$ cat config.mk
export PLATFORM = ihp-sg13g2
export DESIGN_NAME = dmem_arbiter_flat
export DESIGN_NICKNAME = d
export VERILOG_FILES = /design/src/rtl/dmem_arbiter_if.sv /design/src/rtl/dmem_arbiter.sv /design/src/flat_wrapper.sv
export SDC_FILE = /design/constraint.sdc
export NUM_CORES = 1
export LEC_CHECK = 0
export ABC_AREA = 1
export BUFFER_PORTS_ARGS = -buffer_cell sg13g2_buf_4
export CAP_MARGIN = 20
export CORE_ASPECT_RATIO = 1.5
export CORE_UTILIZATION = 30
export CTS_CLUSTER_DIAMETER = 120
export DETAILED_ROUTE_END_ITERATION = 12
export PLACE_DENSITY = 0.79
export SLEW_MARGIN = 0
export SYNTH_ARGS = -nofsm -noshare
export SYNTH_HDL_FRONTEND = slang
export SYNTH_SLANG_ARGS = --single-unit
export TNS_END_PERCENT = 20
$ cat constraint.sdc
create_clock -name clk -period 1.7 [get_ports clk]
set_input_delay 0.17 -clock clk [delete_from_list [all_inputs] [get_ports clk]]
set_output_delay 0.17 -clock clk [all_outputs]
set_load 0.05 [all_outputs]
$ cat src/rtl/dmem_arbiter_if.sv
// Requester-side bus of the data-memory arbiter: two request/response ports.
interface dmem_arbiter_if #(
  parameter int unsigned DATA_W = 32
);
  logic              req0;
  logic              req1;
  logic              we0;
  logic              we1;
  logic [DATA_W-1:0] addr0;
  logic [DATA_W-1:0] addr1;
  logic [DATA_W-1:0] wdata0;
  logic [DATA_W-1:0] wdata1;
  logic              ready0;
  logic              ready1;
  logic              rvalid0;
  logic              rvalid1;
  logic [DATA_W-1:0] rdata0;
  logic [DATA_W-1:0] rdata1;
  logic              err0;
  logic              err1;

  // Requesters drive requests and consume grants/responses.
  modport master (
    output req0, req1, we0, we1, addr0, addr1, wdata0, wdata1,
    input  ready0, ready1, rvalid0, rvalid1, rdata0, rdata1, err0, err1
  );

  // The arbiter consumes requests and produces grants/responses.
  modport slave (
    input  req0, req1, we0, we1, addr0, addr1, wdata0, wdata1,
    output ready0, ready1, rvalid0, rvalid1, rdata0, rdata1, err0, err1
  );
endinterface

$ cat src/rtl/dmem_arbiter.sv
// Round-robin, burst-bounded arbiter sharing one single-port data memory
// between the CPU (port 0) and the debug/DMA loader (port 1).
module dmem_arbiter #(
  parameter int unsigned DATA_W    = 32,
  parameter int unsigned DEPTH     = 1024,
  parameter int unsigned MAX_BURST = 4
) (
  input  logic              clk,
  input  logic              rst_n,
  dmem_arbiter_if.slave     bus,
  output logic [DATA_W-1:0] mem_address,
  output logic [DATA_W-1:0] mem_write_data,
  output logic              mem_read,
  output logic              mem_write,
  input  logic [DATA_W-1:0] mem_read_data
);

  localparam int unsigned       CNT_W      = $clog2(MAX_BURST + 1);
  localparam logic [CNT_W-1:0]  BURST_MAX  = CNT_W'(MAX_BURST);
  localparam logic [DATA_W-1:0] ADDR_LIMIT = DATA_W'(DEPTH);

  typedef enum logic [1:0] {IDLE, OWN0, OWN1} state_t;

  state_t            state, state_nxt;
  logic [CNT_W-1:0]  burst_cnt, burst_nxt;
  logic              last_owner, last_nxt;

  logic              gnt_vld;
  logic              gnt_port;
  logic              fresh;
  logic              own;
  logic              own_req;
  logic              oth_req;

  logic              sel_we;
  logic [DATA_W-1:0] sel_addr;
  logic [DATA_W-1:0] sel_wdata;
  logic              addr_bad;

  logic              resp_valid;
  logic              resp_port;
  logic              resp_err;
  logic              rvalid0_w;
  logic              rvalid1_w;

  // Arbitration state, burst counter and round-robin history.
  always_ff @(posedge clk or negedge rst_n) begin
    if (!rst_n) begin
      state      <= IDLE;
      burst_cnt  <= '0;
      last_owner <= 1'b1;
    end else begin
      state      <= state_nxt;
      burst_cnt  <= burst_nxt;
      last_owner <= last_nxt;
    end
  end

  // Grant selection and ownership transitions; a grant to a new owner
  // ("fresh") restarts the burst count with no idle bubble.
  always_comb begin
    state_nxt = state;
    burst_nxt = burst_cnt;
    last_nxt  = last_owner;
    gnt_vld   = 1'b0;
    gnt_port  = 1'b0;
    fresh     = 1'b0;
    own       = (state == OWN1);
    own_req   = own ? bus.req1 : bus.req0;
    oth_req   = own ? bus.req0 : bus.req1;
    case (state)
      IDLE: begin
        fresh = 1'b1;
        if (bus.req0 && bus.req1) begin
          gnt_vld  = 1'b1;
          gnt_port = ~last_owner;
        end else if (bus.req0 || bus.req1) begin
          gnt_vld  = 1'b1;
          gnt_port = bus.req1;
        end
      end
      OWN0, OWN1: begin
        if (own_req && !(oth_req && burst_cnt == BURST_MAX)) begin
          gnt_vld  = 1'b1;
          gnt_port = own;
          if (burst_cnt != BURST_MAX) burst_nxt = burst_cnt + CNT_W'(1);
        end else begin
          last_nxt = own;
          fresh    = 1'b1;
          if (oth_req) begin
            gnt_vld  = 1'b1;
            gnt_port = ~own;
          end else begin
            state_nxt = IDLE;
            burst_nxt = '0;
          end
        end
      end
      default: state_nxt = IDLE;
    endcase
    if (!rst_n) gnt_vld = 1'b0;
    if (gnt_vld && fresh) begin
      state_nxt = gnt_port ? OWN1 : OWN0;
      burst_nxt = CNT_W'(1);
    end
  end

  // Granted-port mux and memory strobes; out-of-range grants never reach the array.
  always_comb begin
    sel_we         = gnt_port ? bus.we1    : bus.we0;
    sel_addr       = gnt_port ? bus.addr1  : bus.addr0;
    sel_wdata      = gnt_port ? bus.wdata1 : bus.wdata0;
    addr_bad       = (sel_addr >= ADDR_LIMIT);
    mem_address    = '0;
    mem_write_data = '0;
    mem_read       = 1'b0;
    mem_write      = 1'b0;
    if (gnt_vld && !addr_bad) begin
      mem_address    = sel_addr;
      mem_write_data = sel_wdata;
      mem_write      = sel_we;
      mem_read       = ~sel_we;
    end
  end

  // One-cycle response tracker for accepted reads and rejected accesses.
  always_ff @(posedge clk or negedge rst_n) begin
    if (!rst_n) begin
      resp_valid <= 1'b0;
      resp_port  <= 1'b0;
      resp_err   <= 1'b0;
    end else begin
      resp_valid <= gnt_vld && (addr_bad || !sel_we);
      resp_port  <= gnt_port;
      resp_err   <= gnt_vld && addr_bad;
    end
  end

  assign rvalid0_w   = resp_valid && !resp_port && !resp_err;
  assign rvalid1_w   = resp_valid &&  resp_port && !resp_err;

  assign bus.ready0  = gnt_vld && !gnt_port;
  assign bus.ready1  = gnt_vld &&  gnt_port;
  assign bus.rvalid0 = rvalid0_w;
  assign bus.rvalid1 = rvalid1_w;
  assign bus.err0    = resp_valid && !resp_port && resp_err;
  assign bus.err1    = resp_valid &&  resp_port && resp_err;
  assign bus.rdata0  = rvalid0_w ? mem_read_data : '0;
  assign bus.rdata1  = rvalid1_w ? mem_read_data : '0;

endmodule
$ cat src/flat_wrapper.sv
// flat-port wrapper written by rule: the top's interface ports become plain ports
module dmem_arbiter_flat 
#(
  parameter int unsigned DATA_W    = 32,
  parameter int unsigned DEPTH     = 1024,
  parameter int unsigned MAX_BURST = 4
)
  (clk, rst_n, mem_address, mem_write_data, mem_read, mem_write, mem_read_data, bus_req0, bus_req1, bus_we0, bus_we1, bus_addr0, bus_addr1, bus_wdata0, bus_wdata1, bus_ready0, bus_ready1, bus_rvalid0, bus_rvalid1, bus_rdata0, bus_rdata1, bus_err0, bus_err1);
  dmem_arbiter_if #(.DATA_W(DATA_W)) bus_i ();
  input  logic clk;
  input  logic rst_n;
  output logic [DATA_W-1:0] mem_address;
  output logic [DATA_W-1:0] mem_write_data;
  output logic mem_read;
  output logic mem_write;
  input  logic [DATA_W-1:0] mem_read_data;
  input wire logic [$bits(bus_i.req0)-1:0] bus_req0;
  input wire logic [$bits(bus_i.req1)-1:0] bus_req1;
  input wire logic [$bits(bus_i.we0)-1:0] bus_we0;
  input wire logic [$bits(bus_i.we1)-1:0] bus_we1;
  input wire logic [$bits(bus_i.addr0)-1:0] bus_addr0;
  input wire logic [$bits(bus_i.addr1)-1:0] bus_addr1;
  input wire logic [$bits(bus_i.wdata0)-1:0] bus_wdata0;
  input wire logic [$bits(bus_i.wdata1)-1:0] bus_wdata1;
  output wire logic [$bits(bus_i.ready0)-1:0] bus_ready0;
  output wire logic [$bits(bus_i.ready1)-1:0] bus_ready1;
  output wire logic [$bits(bus_i.rvalid0)-1:0] bus_rvalid0;
  output wire logic [$bits(bus_i.rvalid1)-1:0] bus_rvalid1;
  output wire logic [$bits(bus_i.rdata0)-1:0] bus_rdata0;
  output wire logic [$bits(bus_i.rdata1)-1:0] bus_rdata1;
  output wire logic [$bits(bus_i.err0)-1:0] bus_err0;
  output wire logic [$bits(bus_i.err1)-1:0] bus_err1;
  assign bus_i.req0 = bus_req0;
  assign bus_i.req1 = bus_req1;
  assign bus_i.we0 = bus_we0;
  assign bus_i.we1 = bus_we1;
  assign bus_i.addr0 = bus_addr0;
  assign bus_i.addr1 = bus_addr1;
  assign bus_i.wdata0 = bus_wdata0;
  assign bus_i.wdata1 = bus_wdata1;
  assign bus_ready0 = bus_i.ready0;
  assign bus_ready1 = bus_i.ready1;
  assign bus_rvalid0 = bus_i.rvalid0;
  assign bus_rvalid1 = bus_i.rvalid1;
  assign bus_rdata0 = bus_i.rdata0;
  assign bus_rdata1 = bus_i.rdata1;
  assign bus_err0 = bus_i.err0;
  assign bus_err1 = bus_i.err1;
  dmem_arbiter #(.DATA_W(DATA_W), .DEPTH(DEPTH), .MAX_BURST(MAX_BURST)) u_core (.clk(clk), .rst_n(rst_n), .bus(bus_i), .mem_address(mem_address), .mem_write_data(mem_write_data), .mem_read(mem_read), .mem_write(mem_write), .mem_read_data(mem_read_data));
endmodule
==> flow_metrics.py, run 1 <==
metrics = {
    "status": {
        "status": "complete, but fails checks",
        "failed_checks": "setup timing",
    },
    "place": {
        "placed_area_mm2": 0.007909,
        "place.gp.congestion": 0.6319,
        "place_ws_ns": 0.007529,
        "dp.final_hpwl_um": 17320,
        "port_buffers": 279,
    },
    "worst_setup_path": {
        "end_kind": "output pin",
        "startpoint_type": "flop",
        "worstSetupPathType": "reg -> out",
        "cp_data_required_time_ns": 1.53,
        "crit_fanout": 8,
        "critPathArrivalTime_ns": 1.65,
    },
    "grt": {
        "grtUsagemetal4_pct": 0.2860,
        "grt_pass1_wl_um": 28140,
        "grt_usage_pct": 12.03,
        "metal2_usage_pct": 29.90,
        "use_metal3_pct": 19.22,
        "antenna_found_initial": 0,
        "grt_pass1_vias": 3678,
        "grt_max_degree": 9,
        "grt_overflow_total": 0,
        "busiest_layer": "Metal2",
    },
    "timing": {
        "fin_crit_ns": 1.821,
        "setup_slack_ns": -0.1213,
        "final.period_utilization_pct": 107.1,
        "drv_fanout": 0,
        "fmax_mhz": 549.0,
        "tightestPinTransition_ns": 0.2294,
        "final_hold_viol_count": 0,
        "setup_violations": 44,
        "rsz0062_at_grt": "true",
        "slew_violations": 0,
        "fin_skew_ns": 0.004377,
        "relSlewSlack_pct": 90.85,
    },
    "power_and_ir_drop": {
        "p_int_uw": 1949,
        "peakVddDrop_mv": 4.667,
        "seqPwrFrac_pct": 11.5,
        "combPwrFrac_pct": 85.4,
        "power.density_mw_per_mm2": 409.0,
        "clockPowerShare_pct": 3.1,
        "p_sw_share_pct": 47.62,
        "power_leakage_uw": 0.2982,
        "total_power_uw": 3721,
        "power.switching_uw": 1772,
    },
    "floorplanning": {
        "ios": 302,
        "die_y_um": 172.2,
        "std_cell_rows": 35,
        "die_area_mm2": 0.02177,
        "tapCellCount": 0,
        "start_util_pct": 31.35,
        "fp.dieW_um": 126.4,
        "coreArea_mm2": 0.01200,
    },
    "logic_synthesis": {
        "ys_seq_elements": 9,
        "yosysSeqAreaShare_pct": 11.72,
        "yosys_warnings": 1,
        "synth.distinct_cells": 22,
        "netlist_instances": 432,
        "netlist_area_mm2": 0.003763,
        "syn-mean-instance-area_um2": 8.711,
    },
    "clock_network": {
        "cts_buffers": 3,
        "clockBufferDepth": 2,
        "htreeDepth": 1,
        "clock-root-buffer": "buf_4",
        "cts_sinks": 9,
        "clock_latency_ns": 0.17,
        "clk_pin_slew_worst_paths_ns": 0.04,
        "cts_tree": "done",
    },
    "routing": {
        "wl_um": 20780,
        "wl_per_cell_um": 26.85,
        "vias": 3787,
        "dr.pass1.iters": 4,
        "drtIter0Drc": 220,
        "viasPerCell": 4.893,
        "antenna_left": 0,
        "drc_errors": 0,
    },
    "layout": {
        "fin_nets": 941,
        "fillers": 573,
        "area_growth_pct": 141.8,
        "mostFrequentLayoutCells": "246 x buf_4, 97 x nand2_1, 83 x nor2_1, 59 x buf_1, 52 x nand3_1",
        "mostFrequentLayoutCell": "buf_4",
        "n_antenna_cell": 0,
        "stdcell_area_mm2": 0.009097,
        "drive_gt1_share_pct": 47.42,
    },
    "hold_path": {
        "hold_class": "in -> async",
    },
    "flow_run": {
        "cap_violations": 0,
    },
}
==> critical path: stages, from the launching register on <==
cell and delay (ns):
dfrbpq_2 0.19, inv_4 0.03, nand2_2 0.08, o21ai_1 0.13
buf_1 0.11, nand2_2 0.07, nand2_2 0.05, nand2_2 0.05
nand2_2 0.06, nand2_2 0.09, nand2b_1 0.06, nand3_1 0.13
buf_8 0.14, buf_16 0.09, nor2b_2 0.09, buf_8 0.11
==> stage by stage <==
stage / utilization (%) / hold WS [ns] / TNS (ns) / instances
after detailed placement: 65.90 / 0.2971 / 0 / 730
after CTS: 70.39 / 0.1746 / -0.04447 / 773
after floorplan: - / 0.2670 / 0 / 453
final: 75.80 / 0.1783 / -3.717 / 774
after global placement: 65.90 / 0.3004 / 0 / 730
after global routing: 75.80 / 0.1691 / -9.683 / 774
==> worst paths after layout <==
| check | depth (start not counted) | to | slack, ns | from |
|---|---|---|---|---|
| max | 15 | mem_write_data[13] | -0.12 | u_core.state[0] |
| min | 1 | u_core.last_owner | 0.18 | rst_n |
| max reg2reg | 21 | u_core.last_owner | 0.03 | u_core.state[0] |
| min reg2reg | 2 | u_core.burst_cnt[1] | 0.32 | u_core.burst_cnt[1] |
| max in group asynchronous | 2 | u_core.resp_err | 1.23 | rst_n |
| min in group clk | 4 | u_core.resp_valid | 0.27 | bus_we1 |
==> cell usage after synthesis (all sizes together) <==
cell type | instances | area, um2
nor2b | 45 | 408.2
nand2 | 109 | 805.6
nor3 | 1 | 9.072
nand2b | 5 | 45.36
dfrbpq | 9 | 440.9
inv | 51 | 279.4
a21oi | 3 | 27.22
o21ai | 6 | 54.43
nor2 | 84 | 609.6
xor2 | 1 | 14.52
xnor2 | 1 | 14.52
tielo | 1 | 7.258
nand4 | 3 | 32.66
nand3 | 52 | 471.7
nor4 | 7 | 76.20
buf | 48 | 402.8
mux2 | 1 | 18.14
and2 | 5 | 45.36
==> power by group through the flow <==
stage                     combinational, uW  clock [uW]  sequential, uW
after global placement                 2490           0             419
after CTS                              2750         119             420
after detailed placement               2530           0             420
after floorplan                        1610           0             421
after global routing                   3350         128             433
final                                  3180         117             426
==> layout make-up <==
class	instances	area (um2)	area share (%)
clock inverters	1	5.443	0.05983
inverters	51	283.0	3.111
tie cells	22	159.7	1.755
flip-flops and latches	9	444.5	4.886
multi-input cells	323	2821	31.01
repair buffers	365	5340	58.70
clock buffers	3	43.55	0.4787
==> repair_timing <==
action	in CTS	in global routing
setup endpoints to repair	44	49
pin swaps	3	8
hold buffers	0	0
setup buffers	39	9
gates resized for setup	43	100
==> sequential cells by signal (all words and copies together), names as in the netlist <==
register / flops
u_core.resp_valid: 1
u_core.burst_cnt: 3
u_core.last_owner: 1
u_core.state: 2
u_core.resp_port: 1
u_core.resp_err: 1
==> per-layer routing <==
layer | routed length, um | vias to the layer above
Metal1 | - | 1960
Metal2 | 10340 | 1693
Metal3 | 9616 | 134
Metal4 | 823 | 0
Metal5 | 0 | -
==> kinds of logic (layout without fill, tap and decap cells) <==
family                    after synthesis  after routing  synth area share (%)
AOI/OAI and AO/OA                       9              9                 2.170
xor gates and xnor gates                2              2                0.7715
buffers and inverters                  99            420                 18.13
DFF                                     9              9                 11.72
muxes                                   1              1                0.4822
other                                   1             22                0.1929
and+or+nand+nor                       311            311                 66.54
Power figures use the tool's default switching activity.
==> run 2: changes to the inputs <==
CTS_CLUSTER_DIAMETER = 30   (was 120)
REMOVE_ABC_BUFFERS = 1   (was unset)
==> run 2 against run 1 <==
Effect of this change: the flow still finishes with violations (setup timing); die area stayed put; combinational power shrank 3%; sequential cell count stayed put; total power down 2.3%; sequential share of layout area up 0.059 points; setup slack worse by 0.026 ns; critical path type unchanged; highest routed layer is now Metal5.
==> flow_metrics.py, run 2 (same netlist as run 1, synthesis figures left out) <==
metrics = {
    "layout": {
        "reg.largest.list": "u_core.burst_cnt x3, u_core.state x2",
        "n_antenna_cell": 0,
        "largest_reg_flops": 3,
        "fin_nets": 920,
        "area_growth_pct": 136.9,
        "mostFrequentLayoutCell": "buf_4",
        "mostFrequentLayoutCells": "244 x buf_4, 97 x nand2_1, 84 x nor2_1, 52 x nand3_1",
        "drive_gt1_share_pct": 47.94,
        "regMostFlops": "u_core.burst_cnt",
    },
    "worst_setup_path": {
        "critPathArrivalTime_ns": 1.68,
        "cp_slowest_stage_delay_ns": 0.19,
        "crit_fanout": 8,
        "cp_top_family": "simple AND/OR/NAND/NOR gates",
        "cp_common_cell": "nand2_2",
        "path_cells": "inv_2, nand2_2, buf_2, nand2_2, nand2_2, nand2_2, nand2_2, nand2_2, nand2_2, nand2_2, buf_8, nand3_1, nand3_1, buf_8, buf_8, nor2b_2, buf_8",
        "end_kind": "output pin",
        "startpoint_type": "flop",
        "cp_data_required_time_ns": 1.53,
        "worstSetupPathType": "reg -> out",
        "crit_slowest_cell": "dfrbpq_1",
        "path_buf_inv": 6,
    },
    "timing": {
        "setup_tns_ns": -5.351,
        "fmax_mhz": 541.4,
        "final.period_utilization_pct": 108.6,
        "setup_violations": 44,
        "rsz0062_at_grt": "true",
        "relSlewSlack_pct": 90.99,
        "setup_slack_ns": -0.1470,
        "tightestPinTransition_ns": 0.2260,
        "slew_violations": 0,
        "fin_skew_ns": 0.004287,
        "drv_fanout": 0,
        "fin_crit_ns": 1.847,
        "final_hold_viol_count": 0,
    },
    "routing": {
        "vias": 3667,
        "wl_metal2_um": 10270,
        "antenna_left": 0,
        "wl_um": 20020,
        "metal4_length_um": 925,
        "drtIter0Drc": 236,
        "viasPerCell": 4.870,
        "drc_errors": 0,
        "wl_per_cell_um": 26.59,
        "wl_metal3_um": 8810,
        "dr.pass1.iters": 4,
    },
    "clock_network": {
        "cts_buffers": 3,
        "cts_sinks": 9,
        "clock-root-buffer": "buf_4",
        "clock_latency_ns": 0.17,
        "cts_tree": "done",
        "htreeDepth": 1,
        "clk_pin_slew_worst_paths_ns": 0.04,
        "clockBufferDepth": 2,
    },
    "floorplanning": {
        "die_y_um": 172.2,
        "die_area_mm2": 0.02177,
        "tapCellCount": 0,
        "start_util_pct": 31.35,
        "std_cell_rows": 35,
        "fp.dieW_um": 126.4,
        "coreArea_mm2": 0.01200,
        "ios": 302,
    },
    "status": {
        "failed_checks": "setup timing",
        "status": "complete, but fails checks",
    },
    "power_and_ir_drop": {
        "peakVddDrop_mv": 6.430,
        "power_leakage_uw": 0.3124,
        "power.density_mw_per_mm2": 407.6,
    },
    "place": {
        "place_ws_ns": -0.01975,
        "place.gp.congestion": 0.6554,
        "port_buffers": 279,
        "dp.final_hpwl_um": 16710,
    },
    "grt": {
        "grt_overflow_total": 0,
        "grt_max_degree": 9,
        "grt_pass1_wl_um": 29120,
        "grt_usage_pct": 12.46,
        "grt_pass1_vias": 3753,
        "antenna_found_initial": 0,
    },
    "hold_path": {
        "hold_class": "in -> async",
    },
    "flow_run": {
        "cap_violations": 0,
    },
}
==> run 2: cell types whose count changed in the layout (fill, tap and decap cells not counted), moves of 2 or more <==
cell,change
dfrbpq_1,+2
buf_1,-19
buf_4,-2
dfrbpq_2,-2
==> run 2: layout make-up <==
type	instances	area, um2
multi-input combinational	323	2814
clock buffer	3	43.55
inverter	51	279.4
clock inverter	1	5.443
tie	22	159.7
fill	538	3086
timing repair buffer	344	5173
sequential	9	440.9
==> run 2: repair_timing <==
action                     CTS  global route
setup endpoints to repair   44            47
hold buffers                 0             0
gates resized for setup    115            11
setup buffers               22             6
pin swaps                    6             3
==> run 2: layer usage <==
metal   up-vias  GRT usage, %  part of all wire [%]
Metal5        -       0.03367                 0.070
Metal4        4        0.9901                   4.6
Metal3      118         18.66                    44
Metal2     1633         31.93                    51
Metal1     1912             -                     -
==> run 2: final timing paths <==
check | cells past startpoint | endpoint | start | slack (ns)
max | 17 | mem_write_data[7] | u_core.state[0] | -0.15
min | 1 | u_core.last_owner | rst_n | 0.18
max reg2reg | 17 | u_core.burst_cnt[2] | u_core.state[0] | 0.17
min reg2reg | 1 | u_core.last_owner | u_core.last_owner | 0.32
max in group asynchronous | 2 | u_core.burst_cnt[1] | rst_n | 1.23
min in group clk | 4 | u_core.resp_valid | bus_we1 | 0.26
==> run 2: through the flow <==
| step | util [%] | hold WS, ns | total power, uW | cell area, um2 | instances |
|---|---|---|---|---|---|
| floorplan | - | 0.2670 | 1951 | 3513 | 405 |
| global placement | 66.29 | 0.2938 | 2958 | 7956 | 730 |
| detailed placement | 66.29 | 0.3113 | 2986 | 7956 | 730 |
| CTS | 73.82 | 0.1789 | 3542 | 8860 | 754 |
| global route | 74.29 | 0.1671 | 3844 | 8916 | 753 |
| finish | 74.29 | 0.1831 | 3634 | 8916 | 753 |
==> run 2: report_power, final <==
part,switching [uW],internal (uW)
logic,1650,1440
registers,30.9,387
clock network,51.1,66.5
==> run 3: changes to the inputs <==
CORE_UTILIZATION = 36   (was 30)
PLACE_DENSITY = 0.91   (was 0.79)
==> run 3 against run 2 <==
Effect of this change: the flow still finishes with violations (setup timing); design area is 0.20% lower; first-iteration DRC count is 140% higher; total power up 3.8%; clock skew down 0.0027 ns; critical endpoint is now mem_write_data[9].
==> flow_metrics.py, run 3 (same netlist as run 1, synthesis figures left out) <==
metrics = {
    "status": {
        "status": "complete, but fails checks",
        "failed_checks": "setup timing",
    },
    "power_and_ir_drop": {
        "p_int_uw": 1905,
        "power.density_mw_per_mm2": 423.8,
        "clockPowerShare_pct": 3.1,
        "seqPwrFrac_pct": 11.1,
        "p_sw_share_pct": 49.48,
        "peakVddDrop_mv": 5.985,
        "power_leakage_uw": 0.2118,
        "combPwrFrac_pct": 85.8,
        "power.switching_uw": 1866,
    },
    "floorplanning": {
        "ios": 302,
        "die_area_mm2": 0.01898,
        "tapCellCount": 0,
        "fp.dieW_um": 118.5,
        "coreArea_mm2": 0.01004,
        "start_util_pct": 37.46,
        "std_cell_rows": 32,
        "die_y_um": 160.2,
    },
    "layout": {
        "fillers": 280,
        "reg.largest.list": "u_core.burst_cnt x3, u_core.state x2",
        "drive_gt1_share_pct": 48.28,
        "largest_reg_flops": 3,
        "area_growth_pct": 136.5,
        "fin_nets": 923,
        "multi_input_area_mm2": 0.002825,
        "mostFrequentLayoutCell": "buf_4",
        "n_antenna_cell": 0,
        "mostFrequentLayoutCells": "246 x buf_4, 97 x nand2_1, 84 x nor2_1, 52 x nand3_1, 50 x inv_1",
        "seq_area_um2": 440.9,
        "regMostFlops": "u_core.burst_cnt",
        "instances_no_fill": 756,
    },
    "flow_run": {
        "cap_violations": 0,
    },
    "routing": {
        "metal4_length_um": 2286,
        "wl_um": 23030,
        "antenna_left": 0,
        "wl_metal3_um": 9764,
        "wl_metal2_um": 10870,
        "drtIter0Drc": 575,
        "vias": 4185,
        "viasPerCell": 5.536,
        "dr.pass1.iters": 5,
        "wl_per_cell_um": 30.46,
        "drc_errors": 0,
    },
    "worst_setup_path": {
        "r2r_start": "u_core.state[0]",
        "cp_data_required_time_ns": 1.53,
        "end_kind": "output pin",
        "startpoint_type": "flop",
        "cp-endpoint": "mem_write_data[9]",
        "crit_fanout": 8,
        "worstSetupPathType": "reg -> out",
        "reg2regPathDepth": 17,
        "critPathLaunch": "u_core.state[0]",
        "critPathArrivalTime_ns": 1.70,
        "reg2reg_setup_slack_ns": 0.14,
        "rr_endpoint": "u_core.burst_cnt[2]",
    },
    "timing": {
        "final_hold_viol_count": 0,
        "relSlewSlack_pct": 91.83,
        "setup_violations": 44,
        "final.period_utilization_pct": 110.2,
        "fmax_mhz": 534.0,
        "setup_slack_ns": -0.1726,
        "fin_crit_ns": 1.873,
        "tightestPinTransition_ns": 0.2048,
        "worst_hold_slack_ns": 0.2196,
        "drv_fanout": 0,
        "slew_violations": 0,
        "rsz0062_at_grt": "true",
        "setup_tns_ns": -5.358,
        "fin_skew_ns": 0.001573,
    },
    "place": {
        "place_inst": 728,
        "dp.final_hpwl_um": 17060,
        "place.gp.congestion": 0.6594,
        "port_buffers": 279,
    },
    "clock_network": {
        "clock_latency_ns": 0.17,
        "cts_buffers": 3,
        "clockBufferDepth": 2,
        "cts_tree": "done",
        "cts_sinks": 9,
        "clock-root-buffer": "buf_4",
        "htreeDepth": 1,
        "clk_pin_slew_worst_paths_ns": 0.04,
    },
    "grt": {
        "grt_pass1_vias": 3770,
        "antenna_found_initial": 0,
        "grt_max_degree": 9,
        "grt_overflow_total": 0,
        "grt_usage_pct": 14.05,
        "grt_pass1_wl_um": 29160,
    },
    "hold_path": {
        "hold_class": "in -> async",
    },
}
run 3: cell count changes in the layout (fill, tap and decap cells not counted):
| cell | change |
|---|---|
| a21oi_2 | +2 |
| a21oi_1 | -2 |
| inv_2 | +1 |
| buf_8 | -2 |
| inv_1 | -1 |
| buf_1 | +2 |
| buf_2 | +2 |
| buf_4 | +2 |
| buf_16 | -1 |
run 3: layout make-up:
type	instances	area share (%)
clock inverter	1	0.06117
timing repair buffer	347	57.79
multi-input combinational	323	31.75
clock buffer	3	0.4894
sequential	9	4.955
tie	22	1.794
inverter	51	3.161
run 3: worst max-delay path, cell delays in order, from the launching register on:
cell      delay [ns]
dfrbpq_1        0.19
inv_2           0.04
nand2_2         0.05
buf_2           0.09
nand2_2         0.05
nand2_2         0.04
nand2_2         0.08
nand2_2         0.05
nand2_2         0.05
nand2_2         0.04
nand2_2         0.10
nand2_2         0.07
buf_1           0.10
buf_8           0.10
buf_8           0.09
nand2_1         0.09
nand2_1         0.08
nor2b_2         0.14
buf_8           0.10
run 3: how the worst min path moves through the flow:
stage / start / to / depth (start not counted)
finish: rst_n / u_core.state[1] / 1
global route: rst_n / u_core.state[1] / 1
CTS: rst_n / u_core.state[1] / 1
detailed placement: u_core.burst_cnt[1] / u_core.burst_cnt[1] / 2
global placement: u_core.burst_cnt[1] / u_core.burst_cnt[1] / 2
floorplan: rst_n / u_core.burst_cnt[0] / 0
run 3: power by group through the flow:
stage / registers, uW / logic, uW / clock network (uW)
5_1_grt: 425 / 3390 / 123
3_3_place_gp: 414 / 2460 / 0
2_1_floorplan: 421 / 1530 / 0
6_report: 419 / 3240 / 116
3_5_place_dp: 417 / 2530 / 0
4_1_cts: 417 / 2820 / 116
run 3: metrics by stage:
step                instance area [um2]  setup slack [ns]  total power [uW]  util (%)
floorplan                          3513            -1.724              1951         -
global placement                   7885           0.05914              2876     78.50
detailed placement                 7885          -0.05720              2943     78.50
CTS                                8511          -0.01016              3355     84.74
global route                       8898           -0.2780              3942     88.58
finish                             8898           -0.1726              3771     88.58
run 3: metal layers:
layer | part of all wire, % | vias up | track usage [%]
Metal2 | 47 | 1917 | 35.82
Metal5 | 0.47 | - | 0
Metal1 | - | 1929 | -
Metal3 | 42 | 326 | 21.22
Metal4 | 9.9 | 13 | 0.9064
run 3: timing repair:
action,in CTS,in global routing
hold buffers,0,0
endpoints found under the setup margin,44,49
gates resized for setup,76,61
setup buffers,23,9
cloned,0,0
pin swaps,6,5
